`src/rtl/ps_fetch_queue.sv`:
```
// ---------------------------------------------------------------------------
// ps_fetch_queue
//
// Instruction prefetch queue between program memory (PM) and the program
// sequencer. Each accepted fetch has its address latched as an in-flight tag.
// When PM returns the word one cycle later, the {tag, word} pair is written
// into a DEPTH-entry FIFO. The head entry is presented to the decode stage.
// A redirect (flush) discards every queued word and any fetch still in flight.
//
// Optional feature: define FQ_BYPASS_EN so that a word returning into an empty
// queue is presented combinationally in its return cycle. It is written into
// the FIFO only if it is not popped in that same cycle.
//
// Parameters
//   DEPTH  queue entries (power of two, >= 2)
//   AW     fetch address width
//   IW     instruction word width
//
// Ports
//   clk          system clock
//   rst          asynchronous reset, active-high
//   ps_fq_req    sequencer issues a fetch this cycle
//   ps_fq_add    address of that fetch
//   pm_fq_op     PM read data, valid the cycle after an accepted request
//   pm_fq_vld    PM data valid strobe
//   ps_fq_pop    sequencer consumes the head entry
//   ps_fq_flush  redirect: drop queued and in-flight words
//   fq_ps_op     head instruction word (0 when fq_ps_vld = 0)
//   fq_ps_add    head word address (0 when fq_ps_vld = 0)
//   fq_ps_vld    head entry valid
//   fq_ps_stall  a request in this cycle will not be accepted
//   fq_ps_cnt    occupancy
// ---------------------------------------------------------------------------
module ps_fetch_queue #(
    parameter int DEPTH = 4,
    parameter int AW    = 16,
    parameter int IW    = 32
) (
    input  logic                       clk,
    input  logic                       rst,
    input  logic                       ps_fq_req,
    input  logic [AW-1:0]              ps_fq_add,
    input  logic [IW-1:0]              pm_fq_op,
    input  logic                       pm_fq_vld,
    input  logic                       ps_fq_pop,
    input  logic                       ps_fq_flush,
    output logic [IW-1:0]              fq_ps_op,
    output logic [AW-1:0]              fq_ps_add,
    output logic                       fq_ps_vld,
    output logic                       fq_ps_stall,
    output logic [$clog2(DEPTH+1)-1:0] fq_ps_cnt
);

    localparam int PW = $clog2(DEPTH);
    localparam int CW = $clog2(DEPTH+1);

    logic [IW-1:0] op_mem  [DEPTH];
    logic [AW-1:0] add_mem [DEPTH];

    logic [PW-1:0] rd_ptr;
    logic [PW-1:0] wr_ptr;
    logic [CW-1:0] cnt;
    logic          inflight_v;
    logic [AW-1:0] tag;

    logic [CW:0]   credit;
    logic          req_acc;
    logic          ret;
    logic          stored_vld;
    logic          bypass_hit;
    logic          head_vld;
    logic          pop_eff;
    logic          push;
    logic          cnt_pop;

    // Reserve a slot for the outstanding fetch so that a returning word never
    // finds the queue full. A pop in the same cycle is not credited, which
    // keeps stall independent of ps_fq_pop.
    assign credit      = {1'b0, cnt} + {{CW{1'b0}}, inflight_v};
    assign fq_ps_stall = !ps_fq_flush && (credit >= (CW+1)'(DEPTH));
    assign req_acc     = ps_fq_req && !fq_ps_stall;

    // A return is only meaningful while a fetch is outstanding, and a flush
    // discards the word that arrives in the flush cycle.
    assign ret        = pm_fq_vld && inflight_v && !ps_fq_flush;
    assign stored_vld = (cnt != '0);

`ifdef FQ_BYPASS_EN
    assign bypass_hit = ret && (cnt == '0);
`else
    assign bypass_hit = 1'b0;
`endif

    assign head_vld = stored_vld || bypass_hit;
    assign pop_eff  = ps_fq_pop && head_vld && !ps_fq_flush;
    // A bypassed word that is consumed on arrival never enters storage.
    assign push     = ret && !(bypass_hit && pop_eff);
    assign cnt_pop  = pop_eff && stored_vld;

    // Head presentation: storage first, then the bypass path, otherwise NOP.
    always_comb begin
        // NOTE: every output gets a default first so no path leaves it
        // unassigned; otherwise synthesis would infer a latch.
        fq_ps_op  = '0;
        fq_ps_add = '0;
        if (stored_vld) begin
            fq_ps_op  = op_mem[rd_ptr];
            fq_ps_add = add_mem[rd_ptr];
        end else if (bypass_hit) begin
            fq_ps_op  = pm_fq_op;
            fq_ps_add = tag;
        end
    end

    assign fq_ps_vld = head_vld;
    assign fq_ps_cnt = cnt;

    // In-flight tag. A request accepted in the flush cycle is the redirect
    // target and stays in flight; otherwise a flush or a return retires it.
    always_ff @(posedge clk or posedge rst) begin
        if (rst) begin
            // NOTE: sequential state uses non-blocking assignments so every
            // register samples pre-edge values, independent of block order.
            inflight_v <= 1'b0;
            tag        <= '0;
        end else if (req_acc) begin
            inflight_v <= 1'b1;
            tag        <= ps_fq_add;
        end else if (ps_fq_flush || pm_fq_vld) begin
            inflight_v <= 1'b0;
        end
    end

    // Pointers and occupancy. Pointer wrap is the natural modulo-DEPTH
    // rollover of a PW-bit counter.
    always_ff @(posedge clk or posedge rst) begin
        if (rst) begin
            rd_ptr <= '0;
            wr_ptr <= '0;
            cnt    <= '0;
        end else if (ps_fq_flush) begin
            rd_ptr <= '0;
            wr_ptr <= '0;
            cnt    <= '0;
        end else begin
            if (push)    wr_ptr <= wr_ptr + 1'b1;
            if (cnt_pop) rd_ptr <= rd_ptr + 1'b1;
            case ({push, cnt_pop})
                2'b10:   cnt <= cnt + 1'b1;
                2'b01:   cnt <= cnt - 1'b1;
                default: cnt <= cnt;
            endcase
        end
    end

    // NOTE: the storage array has no reset; an entry is only read after it
    // has been written, and cnt = 0 masks the outputs to 0 until then.
    always_ff @(posedge clk) begin
        if (push) begin
            op_mem[wr_ptr]  <= pm_fq_op;
            add_mem[wr_ptr] <= tag;
        end
    end

endmodule

```
`config.mk`:
```
export PLATFORM = ihp-sg13g2
export DESIGN_NAME = ps_fetch_queue
export DESIGN_NICKNAME = d
export VERILOG_FILES = /design/src/rtl/ps_fetch_queue.sv
export SDC_FILE = /design/constraint.sdc
export NUM_CORES = 1
export LEC_CHECK = 0
export BUFFER_PORTS_ARGS = -buffer_cell sg13g2_buf_2
export CAP_MARGIN = 25
export CORE_ASPECT_RATIO = 1.25
export CORE_MARGIN = 20
export CORE_UTILIZATION = 50
export DETAILED_ROUTE_END_ITERATION = 10
export PLACE_DENSITY = 0.76
export SLEW_MARGIN = 20
export SYNTH_ARGS = -nofsm -noshare
export SYNTH_HDL_FRONTEND = slang
export SYNTH_SLANG_ARGS = --single-unit
export TNS_END_PERCENT = 100
```
`constraint.sdc`:
```
create_clock -name clk -period 1.8 [get_ports clk]
set_clock_uncertainty 0.05 [all_clocks]
set_input_delay 0.36 -clock clk [delete_from_list [all_inputs] [get_ports clk]]
set_output_delay 0.36 -clock clk [all_outputs]
set_load 0.01 [all_outputs]
```
`ihp-sg13g2_excerpts/config.mk`:
```
# Some lines of ihp-sg13g2/config.mk
# The design's config.mk overrides what is set with ?=.
export DONT_USE_CELLS += \
sg13g2_lgcp_1 \
sg13g2_sighold \
sg13g2_slgcp_1 \
sg13g2_dfrbp_2
export IO_PLACER_V ?= Metal2
export IO_PLACER_H ?= Metal3
export CORE_MARGIN ?= 17.5
export PLACE_DENSITY ?= 0.65
export MIN_ROUTING_LAYER    ?= Metal2
export MAX_ROUTING_LAYER    ?= Metal5
```
`ihp-sg13g2_excerpts/tech.lef`:
```
# Some lines of ihp-sg13g2/lef/sg13g2_tech.lef
LAYER Metal1
  TYPE ROUTING ;
  DIRECTION HORIZONTAL ;
  PITCH 0.42 ;
  WIDTH 0.16 ;
END Metal1
LAYER Metal2
  TYPE ROUTING ;
  DIRECTION VERTICAL ;
  PITCH 0.48 ;
  WIDTH 0.20 ;
END Metal2
LAYER Metal3
  TYPE ROUTING ;
  DIRECTION HORIZONTAL ;
  PITCH 0.42 ;
  WIDTH 0.20 ;
END Metal3
LAYER Metal4
  TYPE ROUTING ;
  DIRECTION VERTICAL ;
  PITCH 0.48 ;
  WIDTH 0.20 ;
END Metal4
LAYER Metal5
  TYPE ROUTING ;
  DIRECTION HORIZONTAL ;
  PITCH 0.42 ;
  WIDTH 0.20 ;
END Metal5
# Some lines of ihp-sg13g2/lef/sg13g2_stdcell.lef
SITE CoreSite
  CLASS CORE ;
  SIZE 0.48 BY 3.78 ;
END CoreSite
```
`ihp-sg13g2_excerpts/setRC.tcl`:
```
# Some lines of ihp-sg13g2/setRC.tcl
# kohm/um and pF/um, for estimates until the routed wires are extracted.
set_layer_rc -layer Metal2 -resistance 2.53519E-03 -capacitance 1.69121E-04
set_layer_rc -layer Metal3 -resistance 1.54329E-03 -capacitance 1.82832E-04
set_layer_rc -layer Metal4 -resistance 6.31424E-04 -capacitance 1.66454E-04
set_layer_rc -layer Metal5 -resistance 6.84051E-04 -capacitance 8.57431E-05
set_wire_rc -signal -resistance 2.07259E-03 -capacitance 1.73072E-04
set_wire_rc -clock -resistance 2.48603E-03 -capacitance 1.44812E-04
```
`ihp-sg13g2_excerpts/cells.lib`:
```
/* An excerpt, not the whole library; the values are those that the flow read. Cells: for some kinds
   of gate, the type with the most total area after synthesis of the first run. Some cells of the
   worst setup path after synthesis of the first run are included. Some of that path's arcs have
   their delay table, with only the index points near the path's slews and loads. Of an arc's
   conditions, only those that set its delay on the path are kept. Other cells, attributes and
   tables are omitted. */
/* ihp-sg13g2/lib/sg13g2_stdcell_typ_1p20V_25C.lib */
library (sg13g2_stdcell_typ_1p20V_25C) {
  delay_model : table_lookup;
  capacitive_load_unit (1,pf);
  leakage_power_unit : "1pW";
  time_unit : "1ns";
  voltage_unit : "1V";
  nom_temperature : 25;
  nom_voltage : 1.2;
  operating_conditions (sg13g2_stdcell_typ_1p20V_25C) {
    process : 1;
    temperature : 25;
    voltage : 1.2;
  }
  lu_table_template (TIMING_DELAY_7x7ds1) {
    variable_1 : input_net_transition;
    variable_2 : total_output_net_capacitance;
  }
  cell (sg13g2_and2_1) {
    area : 9.072;
    cell_leakage_power : 137.61;
    pin (X) {
      direction : "output";
      function : "(A*B)";
      max_capacitance : 0.3;
      timing () {
        related_pin : "B";
        timing_sense : positive_unate;
        timing_type : combinational;
        cell_fall (TIMING_DELAY_7x7ds1) {
          index_1 ("0.0186, 0.0966");
          index_2 ("0.001, 0.0234");
          values ( \
            "0.0614448, 0.117965", \
            "0.0973659, 0.155017" \
          );
        }
      }
    }
    pin (A) {
      direction : "input";
      capacitance : 0.00254256;
      rise_capacitance : 0.00254437;
      fall_capacitance : 0.00254074;
    }
    pin (B) {
      direction : "input";
      capacitance : 0.00253612;
      rise_capacitance : 0.0025895;
      fall_capacitance : 0.00248274;
    }
  }
  cell (sg13g2_buf_1) {
    area : 7.2576;
    pin (X) {
      direction : "output";
      function : "A";
      max_capacitance : 0.3;
      timing () {
        related_pin : "A";
        timing_sense : positive_unate;
        timing_type : combinational;
        cell_rise (TIMING_DELAY_7x7ds1) {
          index_1 ("0.0966, 0.174");
          index_2 ("0.039, 0.0648");
          values ( \
            "0.192875, 0.26469", \
            "0.214343, 0.286279" \
          );
        }
      }
    }
    pin (A) {
      direction : "input";
      capacitance : 0.00226339;
      rise_capacitance : 0.00229273;
      fall_capacitance : 0.00223405;
    }
  }
  cell (sg13g2_buf_2) {
    area : 9.072;
    pin (X) {
      direction : "output";
      function : "A";
      max_capacitance : 0.6;
      timing () {
        related_pin : "A";
        timing_sense : positive_unate;
        timing_type : combinational;
        cell_rise (TIMING_DELAY_7x7ds1) {
          index_1 ("0.0186, 0.0966, 0.174");
          index_2 ("0.001, 0.0468, 0.078, 0.1296");
          values ( \
            "0.0560683, 0.126202, 0.169967, 0.241918", \
            "0.0935084, 0.164723, 0.20844, 0.280341", \
            "0.117733, 0.190429, 0.234213, 0.306203" \
          );
        }
      }
    }
    pin (A) {
      direction : "input";
      capacitance : 0.00261926;
      rise_capacitance : 0.002663;
      fall_capacitance : 0.00257552;
    }
  }
  cell (sg13g2_dfrbpq_1) {
    area : 48.9888;
    cell_leakage_power : 510.516;
    pin (Q) {
      direction : "output";
      function : "IQ";
      max_capacitance : 0.3;
      timing () {
        related_pin : "CLK";
        timing_sense : non_unate;
        timing_type : rising_edge;
        cell_rise (TIMING_DELAY_7x7ds1) {
          index_1 ("0.0186, 0.0966, 0.174");
          index_2 ("0.001, 0.0234");
          values ( \
            "0.156312, 0.221556", \
            "0.193883, 0.259702", \
            "0.219552, 0.28525" \
          );
        }
      }
    }
    pin (CLK) {
      direction : "input";
      capacitance : 0.00276968;
      rise_capacitance : 0.00296935;
      fall_capacitance : 0.00253673;
    }
    pin (D) {
      direction : "input";
      capacitance : 0.00141962;
      rise_capacitance : 0.00140953;
      fall_capacitance : 0.00142972;
    }
    pin (RESET_B) {
      direction : "input";
      capacitance : 0.00508666;
      rise_capacitance : 0.00509659;
      fall_capacitance : 0.00507838;
    }
    ff (IQ,IQN) {
      clear : "RESET_B'";
      clocked_on : "CLK";
      next_state : "D";
    }
  }
  cell (sg13g2_mux2_1) {
    area : 18.144;
    cell_leakage_power : 246.339;
    pin (X) {
      direction : "output";
      function : "(!S*A0)+(S*A1)";
      max_capacitance : 0.3;
    }
    pin (A0) {
      direction : "input";
      capacitance : 0.00278055;
      rise_capacitance : 0.00282301;
      fall_capacitance : 0.00273808;
    }
    pin (A1) {
      direction : "input";
      capacitance : 0.00288461;
      rise_capacitance : 0.0029269;
      fall_capacitance : 0.00284232;
    }
    pin (S) {
      direction : "input";
      capacitance : 0.00505031;
      rise_capacitance : 0.00509659;
      fall_capacitance : 0.00500403;
    }
  }
  cell (sg13g2_mux4_1) {
    area : 38.1024;
    pin (X) {
      direction : "output";
      function : "(A0*(!S0*!S1))+(A1*(S0*!S1))+(A2*(!S0*S1))+(A3*(S0*S1))";
      max_capacitance : 0.3;
      timing () {
        related_pin : "S1";
        timing_sense : negative_unate;
        timing_type : combinational;
        when : "(A1 * !A3 * S0)";
        cell_fall (TIMING_DELAY_7x7ds1) {
          index_1 ("0.174, 0.3294, 0.6408");
          index_2 ("0.001, 0.0234, 0.039");
          values ( \
            "0.163688, 0.241839, 0.280922", \
            "0.193455, 0.271671, 0.310707", \
            "0.236047, 0.31412, 0.353356" \
          );
        }
      }
    }
    pin (A0) {
      direction : "input";
      capacitance : 0.0027824;
      rise_capacitance : 0.00282588;
      fall_capacitance : 0.00273892;
    }
    pin (A1) {
      direction : "input";
      capacitance : 0.00275974;
      rise_capacitance : 0.00280055;
      fall_capacitance : 0.00271894;
    }
    pin (A2) {
      direction : "input";
      capacitance : 0.00278105;
      rise_capacitance : 0.0028228;
      fall_capacitance : 0.0027393;
    }
    pin (A3) {
      direction : "input";
      capacitance : 0.00284281;
      rise_capacitance : 0.00288339;
      fall_capacitance : 0.00280222;
    }
    pin (S0) {
      direction : "input";
      capacitance : 0.00824878;
      rise_capacitance : 0.00983066;
      fall_capacitance : 0.0066669;
    }
    pin (S1) {
      direction : "input";
      capacitance : 0.00501805;
      rise_capacitance : 0.0050733;
      fall_capacitance : 0.0049628;
    }
  }
}
```
# == The excerpt's cells in the synthesized netlist of the first run ==
# synth_cell_usage
cell,count,total_area_um2
dfrbpq_1,216,10581.6
mux2_1,208,3774.0
mux4_1,48,1828.9
and2_1,50,453.6
buf_2,20,181.4
buf_1,8,58.1
other types (23),58,783.8
total,608,17661.4

# == Slew, load and delay along the worst setup path after synthesis of the first run ==
# OpenSTA, ideal clock, no wires.
# synth_path_start
path_type,register to output
launch_clk_at_ns,0.0000
# synth_arcs
cell,pins,edges,input_transition_ns,fanout,load_pF,arc_delay_ns,out_arrival_ns
dfrbpq_1,CLK to Q,rise to rise,0.0000,1,0.0027,0.1522,0.1522
buf_2,A to X,rise to rise,0.0235,4,0.0095,0.0715,0.2237
buf_2,A to X,rise to rise,0.0317,10,0.0480,0.1343,0.3580
buf_1,A to X,rise to rise,0.1065,10,0.0507,0.2283,0.5863
mux4_1,S1 to X,rise to fall,0.2141,1,0.0025,0.1766,0.7628
and2_1,B to X,fall to fall,0.0397,1,0.0100,0.0940,0.8568
# synth_capture
arrival_time_ns,0.8568
t_required_ns,1.3900
path_slack_ns,0.5332

==> impl_metrics.csv, run 1 <==
group,metric,value,unit
pwr,switchingPower,2317,uW
worst_setup_path,cp.required,1390,ps
routing,drtIter0Drc,211,
grt,grt_pass1_vias,6227,
worst_setup_path,startpoint_type,"flip-flop",
logic_synthesis,synth_ff_type,"dfrbpq_1",
routing,wire_per_inst,29.99,um
pwr,pwr-share-comb,0.132,
pwr,pwr_density_cell,637.6,mW/mm^2
worst_setup_path,cpPeakStageDelay,280,ps
grt,antenna_found_initial,0,
clock_network,clockBufferDepth,3,
timing,fmax,590.0,MHz
placed_design,place.gp.congestion,0.5000,
finish,fill_cells,1583,
routing,drc,0,
timing,worstMarginPinSlew,365.6,ps
grt,grt_pass1_wl,44810,um
placed_design,portBuffers,106,
timing,post-route-min-period,1695,ps
clock_network,cts_setup_buffers,0,
timing,finalSetupTns,0,ps
clock_network,cts-resized-gates,1,
worst_setup_path,crit_family,"buffers and inverters",
worst_setup_path,reg2regPathDepth,6,
routing,viasPerCell,5.595,
logic_synthesis,yosysMostFrequentCell,"dfrbpq_1",
logic_synthesis,ys.warnings.count,1,
clock_network,numCtsBuffers,32,
clock_network,clk_pin_slew,30,ps
clock_network,insertion_delay,300,ps
clock_network,cts_tree,"built",
pwr,p_leak,0.9513,uW
clock_network,cts.sink_count,216,
die,die-width,208.1,um
routing,first_pass_iters,6,
pwr,seqPwrFrac,0.593,
routing,vias,5371,
die,fp-row-count,54,
timing,relSlewSlack,0.8542,
worst_setup_path,cp.depth,5,
pwr,finalPower,13710,uW
die,io-pin-count,107,
logic_synthesis,synth_cell_types,29,
worst_setup_path,worstPathCellList,"buf_8 > buf_2 > mux4_1 > and2_1 > buf_2",
finish,fin_nets,1015,
logic_synthesis,synth_area_leader_cell,"dfrbpq_1",
logic_synthesis,seq_area_frac_synth,0.5991,
pwr,p_sw_frac,0.1690,
die,die_area,0.05205,mm^2
die,initial_utilization,0.5165,
timing,setup_viol,0,
pwr,peakVddDrop,4.279,mV
worst_hold_path,whs_path_depth,2,
pwr,power_frac_clock,0.275,
clock_network,cts-root-buf,"buf_8",
finish,antenna_cells,0,
worst_setup_path,crit_type,"reg2out",
timing,final-hold-violation-count,0,
finish,drive_gt1_frac,0.1906,
grt,grt_overflow,0,
worst_setup_path,end_kind,"primary output",
logic_synthesis,yosys-top-cells-area,"dfrbpq_1 (60%), mux2_1 (21%), mux4_1 (10%)",
die,core,0.03419,mm^2
timing,period_share,0.9417,
worst_setup_path,cp_slowest_cell,"mux4_1",
worst_setup_path,critPathArrivalTime,1280,ps
worst_hold_path,holdCritPathClass,"in2reg",
routing,antenna_left,0,
finish,syn2layout_area_growth,21.73,%
timing,rsz0062_at_grt,"no",
run_status,status,"complete, no violations",
die,fp.dieH,250.1,um
pwr,internal_power,11390,uW
die,tap_cells,0,
logic_synthesis,yosys.area.top_type_share,0.5991,
grt,grt_max_degree,9,
worst_setup_path,critPathMaxFanout,8,
grt,track_usage,0.07522,
timing,drv_fanout,0,
worst_setup_path,cpMostUsedCell,"buf_2",
placed_design,dp_hpwl,21860,um
routing,totalWireLength,28790,um
logic_synthesis,netlist_top_cells_count,"dfrbpq_1 (216), mux2_1 (208), and2_1 (50)",
run,max-cap-violations,0,
logic_synthesis,netlist_area,0.01766,mm^2
logic_synthesis,synth_area_per_cell,29.05,um^2
finish,fin_util,0.6287,
clock_network,cts_hold_buf,0,
logic_synthesis,ys_ff_latch,216,
timing,slew_violations,0,
logic_synthesis,synthCells,608,
clock_network,cts_htree_levels,2,
worst_setup_path,cp_num_buf_inv,3,
-- sequential cells by signal, indices dropped and copies added, names as in the netlist --
signal      cells
op_mem        128
add_mem        64
tag            16
fq_ps_cnt       3
rd_ptr          2
wr_ptr          2
inflight_v      1
-- power groups by stage --
stage	sequential, uW	clock (uW)	combinational, uW
3_3_place_gp	8160	0	1800
2_1_floorplan	8040	0	1370
6_report	8120	3770	1820
5_1_grt	8200	3960	1990
3_5_place_dp	8180	0	1820
4_1_cts	8130	3810	1840
-- per-stage QoR --
stage | setup WS (ps) | hold WS [ps] | cells | instance area, um^2
floorplan | 533.2 | 248.5 | 799 | 19050
global placement | 298.9 | 257.4 | 927 | 20100
detailed placement | 271.3 | 259.2 | 927 | 20100
CTS | 0.8731 | 173.2 | 960 | 21490
global route | 29.89 | 170.6 | 960 | 21500
finish | 105.0 | 198.4 | 960 | 21500
-- logic make-up (layout without fill, tap and decap cells) --
family                    count (synthesis)  count (layout)  synth area share
muxes                                   256             256            0.3172
DFF                                     216             216            0.5991
and+or+nand+nor                          75              75           0.04109
buffers and inverters                    48             209           0.03411
AOI/OAI and AO/OA                         7               7          0.003904
xor gates and xnor gates                  5               5          0.004109
other                                     1             192         0.0004109
-- per-layer routing --
| layer | vias up | wire [um] | share of wire | global-route usage |
|---|---|---|---|---|
| Metal1 | 2965 | - | - | - |
| Metal2 | 2374 | 16010 | 0.56 | 0.1877 |
| Metal3 | 32 | 12630 | 0.44 | 0.1199 |
| Metal4 | 0 | 151 | 0.0052 | 0 |
| Metal5 | - | 0 | 0 | 0 |
-- path summary, 6_finish.rpt --
check,slack [ps],startpoint,endpoint
max,110,rd_ptr[0]$_DFFE_PP0P_,fq_ps_op[30]
min,200,ps_fq_add[0],tag[0]$_DFFE_PP0P_
max reg2reg,440,inflight_v$_DFFE_PP0P_,op_mem[1][13]$_DFFE_PP_
min reg2reg,260,add_mem[1][5]$_DFFE_PP_,add_mem[1][5]$_DFFE_PP_
max in group asynchronous,1090,rst,fq_ps_cnt[0]$_DFFE_PP0P_
min in group asynchronous,270,rst,tag[6]$_DFFE_PP0P_
-- worst reg2reg max path, stage by stage (launching register included) --
cell	delay (ps)
dfrbpq_1	220
nor2b_2	140
nand2_2	100
nor3_2	200
buf_2	230
buf_8	140
mux2_1	160
-- layout make-up --
cell class / count / area (um^2) / share of cell area
inverter: 5 / 27.22 / 0.001266
tie: 192 / 1393 / 0.06482
clock buffer: 33 / 1388 / 0.06456
multi-input combinational: 343 / 6470 / 0.3010
timing repair buffer: 171 / 1637 / 0.07612
sequential: 216 / 10580 / 0.4923
-- layout by cell type, fill, tap and decap left out, drive strengths merged --
cell / netlist / routed
dfrbpq: 216 / 216
mux2: 208 / 208
buf: 43 / 204
tiehi: 1 / 192
and2: 50 / 50
mux4: 48 / 48
nor2: 6 / 6
inv: 5 / 5
a21oi: 4 / 4
nor3: 4 / 4
xor2: 3 / 3
nand2: 3 / 3
nor4: 2 / 2
o21ai: 2 / 2
nand3: 2 / 2
xnor2: 2 / 2
nor2b: 2 / 2
nand3b: 1 / 1
and4: 1 / 1
nand4: 1 / 1
or3: 1 / 1
nand2b: 1 / 1
a221oi: 1 / 1
and3: 1 / 1
No activity file was read; power rests on OpenSTA's default activity.
==> run 2, diff against run 1 <==
- RECOVER_POWER: default -> 50
==> impl_metrics.csv, run 2 (synthesized netlist as in run 1, its figures left out) <==
group,metric,value,unit
timing,period_share,0.9424,
timing,rsz0062_at_grt,"no",
finish,antenna_cells,0,
worst_setup_path,critPathMaxFanout,8,
placed_design,dp_hpwl,21860,um
die,io-pin-count,107,
placed_design,place_area,0.02010,mm^2
routing,drc,0,
timing,setup_viol,0,
finish,largest_register_ff_count,128,
routing,drtIter0Drc,217,
grt,grt_overflow,0,
timing,worstMarginPinSlew,380.9,ps
worst_setup_path,critPathArrivalTime,1290,ps
routing,vias,5389,
finish,drive_gt1_frac,0.1677,
timing,relSlewSlack,0.8481,
clock_network,cts_htree_levels,2,
worst_setup_path,crit_type,"reg2out",
placed_design,dp.cells,927,
timing,final-hold-violation-count,0,
worst_setup_path,startpoint_type,"flip-flop",
pwr,p_leak,0.9534,uW
run_status,status,"complete, no violations",
finish,top_regs,"op_mem: 128 flops, add_mem: 64 flops, tag: 16 flops",
die,fp.dieH,250.1,um
clock_network,clk_pin_slew,30,ps
die,fp-row-count,54,
placed_design,portBuffers,106,
worst_setup_path,cp.required,1390,ps
routing,antenna_left,0,
die,initial_utilization,0.5165,
die,die-width,208.1,um
finish,final_cell_mix,"dfrbpq_1 (215), mux2_1 (208), tiehi (192), buf_2 (121), and2_1 (50)",
pwr,peakVddDrop,3.739,mV
grt,grt_pass1_wl,44810,um
worst_setup_path,end_kind,"primary output",
timing,drv_fanout,0,
die,die_area,0.05205,mm^2
clock_network,cts_setup_buffers,0,
timing,post-route-min-period,1696,ps
grt,grt_max_degree,9,
placed_design,pre_cts_slack,271.3,ps
finish,syn2layout_area_growth,20.96,%
finish,fin_nets,1015,
routing,totalWireLength,28800,um
clock_network,clockBufferDepth,3,
finish,stdcell_area,0.02136,mm^2
pwr,pwr_density_cell,641.2,mW/mm^2
pwr,finalPower,13700,uW
clock_network,cts-root-buf,"buf_8",
timing,finalSetupTns,0,ps
placed_design,place.gp.congestion,0.5000,
routing,first_pass_iters,4,
grt,antenna_found_initial,0,
die,core,0.03419,mm^2
die,tap_cells,0,
grt,grt_pass1_vias,6227,
worst_hold_path,holdCritPathClass,"in2reg",
clock_network,insertion_delay,300,ps
routing,wire_per_inst,30.00,um
timing,slew_violations,0,
clock_network,cts_tree,"built",
timing,fmax,589.5,MHz
finish,final_common_cell,"dfrbpq_1",
timing,fin_ws,103.7,ps
run,max-cap-violations,0,
clock_network,numCtsBuffers,32,
clock_network,cts.sink_count,216,
routing,viasPerCell,5.614,
grt,track_usage,0.07522,
finish,fin_cells,960,
finish,largest-register,"op_mem",
run 2: final timing paths:
path,from,end,slack [ps],depth (start not counted)
max,rd_ptr[0]$_DFFE_PP0P_,fq_ps_op[30],100,5
min,pm_fq_vld,inflight_v$_DFFE_PP0P_,190,2
max reg2reg,inflight_v$_DFFE_PP0P_,op_mem[0][14]$_DFFE_PP_,190,6
min reg2reg,add_mem[1][5]$_DFFE_PP_,add_mem[1][5]$_DFFE_PP_,260,1
max in group asynchronous,rst,fq_ps_cnt[0]$_DFFE_PP0P_,1100,3
min in group asynchronous,rst,tag[6]$_DFFE_PP0P_,270,2
run 2: timing repair:
action	in CTS	in global routing
endpoints found under the setup margin	1	15
resized for setup	1	5
pin swaps	0	0
hold buffers	0	0
run 2: per-stage QoR:
step	hold slack, ps	util
final	185.7	0.6247
after detailed placement	259.2	0.5878
after global routing	170.6	0.6247
after floorplan	248.5	-
after global placement	257.4	0.5878
after CTS	173.2	0.6285
run 2: cell type report:
cell class	count	area [um^2]
inverter	5	27.22
timing repair buffer	171	1540
multi-input combinational	343	6430
tie	192	1393
sequential	216	10580
clock buffer	33	1388
fill	1603	12830
run 2: worst max-delay path: stages (launching register included):
cell      delay [ps]
dfrbpq_1         230
buf_8            130
buf_2            170
mux4_1           280
and2_1            90
buf_2             80
run 2: layer usage:
metal	track usage	share of wire	up-vias	routed length [um]
Metal1	-	-	2964	-
Metal5	0	0	-	0
Metal4	0	0.0074	0	214
Metal2	0.1877	0.55	2392	15950
Metal3	0.1199	0.44	33	12630
run 2: where the power goes:
part	switching (uW)	total (uW)	internal, uW
combinational	651	1810	1160
sequential	345	8120	7780
clock	1320	3770	2450
==> run 3, diff against run 2 <==
- CORE_UTILIZATION: 50 -> 63
- PLACE_DENSITY: 0.76 -> 0.92
- SLEW_MARGIN: 20 -> 30
==> impl_metrics.csv, run 3 (synthesized netlist as in run 1, its figures left out) <==
group,metric,value,unit
routing,drc,0,
timing,fmax,589.6,MHz
grt,antenna_found_initial,0,
die,initial_utilization,0.6521,
worst_hold_path,min_to,"inflight_v$_DFFE_PP0P_",
worst_setup_path,critPathMaxFanout,6,
placed_design,dp_hpwl,23720,um
pwr,pwr_density_cell,643.9,mW/mm^2
grt,grt_max_degree,9,
worst_setup_path,cp.required,1920,ps
worst_setup_path,end_kind,"flip-flop",
worst_setup_path,critPathArrivalTime,1820,ps
clock_network,cts-root-buf,"buf_8",
timing,worstMarginPinSlew,457.3,ps
finish,final_cell_mix,"dfrbpq_1 (214), mux2_1 (208), tiehi (192), buf_2 (112), buf_1 (58)",
finish,syn2layout_area_growth,21.26,%
finish,final_common_cell,"dfrbpq_1",
clock_network,clk_pin_slew,30,ps
die,core,0.02709,mm^2
clock_network,insertion_delay,300,ps
finish,antenna_cells,0,
die,fp-row-count,48,
die,die-width,189.8,um
pwr,seqPwrFrac,0.592,
routing,vias,5761,
finish,fill_cells,898,
pwr,internal_power,11390,uW
pwr,peakVddDrop,9.753,mV
timing,finalSetupTns,0,ps
timing,relSlewSlack,0.8176,
worst_setup_path,crit_type,"reg2reg",
routing,antenna_left,0,
die,die_area,0.04311,mm^2
worst_hold_path,whs_path_depth,2,
routing,wire_per_inst,32.08,um
run_status,status,"complete, no violations",
finish,largest-register,"op_mem",
worst_setup_path,reg2regPathDepth,6,
timing,period_share,0.9423,
grt,grt_pass1_vias,6429,
worst_setup_path,worstReg2RegStart,"inflight_v$_DFFE_PP0P_",
finish,register_area,0.01059,mm^2
grt,grt_overflow,0,
clock_network,clockBufferDepth,3,
timing,drv_fanout,0,
placed_design,place.gp.congestion,0.5324,
die,tap_cells,0,
clock_network,cts.sink_count,216,
routing,drtIter0Drc,309,
run,max-cap-violations,0,
timing,slew_violations,0,
clock_network,numCtsBuffers,32,
timing,final-hold-violation-count,0,
worst_setup_path,ff2ff_setup_slack,100,ps
timing,rsz0062_at_grt,"no",
pwr,switchingPower,2398,uW
pwr,p_leak,0.5333,uW
worst_hold_path,holdCritPathClass,"in2reg",
finish,fin_nets,1022,
finish,drive_gt1_frac,0.1613,
pwr,power_frac_clock,0.273,
die,fp.dieH,227.2,um
die,io-pin-count,107,
finish,top_regs,"op_mem: 128 flops, add_mem: 64 flops, tag: 16 flops",
timing,setup_viol,0,
pwr,pwr-share-comb,0.135,
finish,multi_input_area,0.006432,mm^2
worst_setup_path,startpoint_type,"flip-flop",
clock_network,cts_hold_buf,0,
pwr,p_sw_frac,0.1739,
worst_setup_path,rr_endpoint,"op_mem[0][1]$_DFFE_PP_",
worst_hold_path,worstHoldStart,"pm_fq_vld",
grt,track_usage,0.09694,
placed_design,portBuffers,106,
pwr,finalPower,13790,uW
finish,largest_register_ff_count,128,
timing,timing.hold.ws,195.3,ps
routing,viasPerCell,5.958,
clock_network,cts_htree_levels,2,
routing,first_pass_iters,4,
routing,totalWireLength,31020,um
grt,grt_pass1_wl,48200,um
timing,post-route-min-period,1696,ps
clock_network,cts_tree,"built",
-- run 3: area by class of cell --
class / count / share of cell area
clock buffers: 33 / 0.06481
inverters: 5 / 0.001271
multi-input cells: 343 / 0.3003
flip-flops and latches: 216 / 0.4943
tie cells: 192 / 0.06507
repair buffers: 178 / 0.07422
-- run 3: worst max-delay path by stage --
stage	from	to	slack (ps)	depth (start not counted)
after detailed placement	ps_fq_flush	tag[11]$_DFFE_PP0P_	230	6
after floorplan	rd_ptr[1]$_DFFE_PP0P_	fq_ps_op[12]	530	5
after global placement	ps_fq_flush	tag[11]$_DFFE_PP0P_	270	6
after CTS	rd_ptr[0]$_DFFE_PP0P_	fq_ps_add[0]	3	4
final	inflight_v$_DFFE_PP0P_	op_mem[0][1]$_DFFE_PP_	100	6
after global routing	fq_ps_cnt[2]$_DFFE_PP0P_	fq_ps_add[7]	30	5
-- run 3: per-stage QoR --
stage | area [um^2] | util | setup WS, ps | cells
after floorplan | 19050 | - | 533.2 | 799
after global placement | 20070 | 0.7412 | 270.5 | 934
after detailed placement | 20070 | 0.7412 | 233.3 | 934
after CTS | 21460 | 0.7925 | 3.172 | 967
after global routing | 21420 | 0.7907 | 29.64 | 967
final | 21420 | 0.7907 | 103.8 | 967
-- run 3: worst max-delay path, stage by stage (launching register included) --
cell and delay [ps]:
dfrbpq_1 220, nor2b_1 160, nand2_1 140, nor3_1 390, buf_1 270, buf_4 180
mux2_1 170
-- run 3: repair_timing --
| item | CTS | global route |
|---|---|---|
| pin swaps | 0 | 0 |
| setup endpoints to repair | 2 | 35 |
| endpoints found under the hold margin | 0 | 0 |
| gates cloned | 0 | 0 |
| setup buffers | 0 | 0 |
| resized for setup | 1 | 7 |
-- run 3: routing by layer --
metal   up-vias  wire length, um  track usage
Metal2     2709            18330       0.2652
Metal5        -                0            0
Metal1     2969                -            -
Metal3       83            12260       0.1369
Metal4        0              429     0.001037
-- run 3: power by group through the flow --
stage / logic, uW / registers [uW] / clock network [uW]
after global routing: 2010 / 8240 / 3920
after detailed placement: 1840 / 8210 / 0
after global placement: 1780 / 8150 / 0
after CTS: 1870 / 8160 / 3770
final: 1860 / 8170 / 3760
after floorplan: 1370 / 8040 / 0
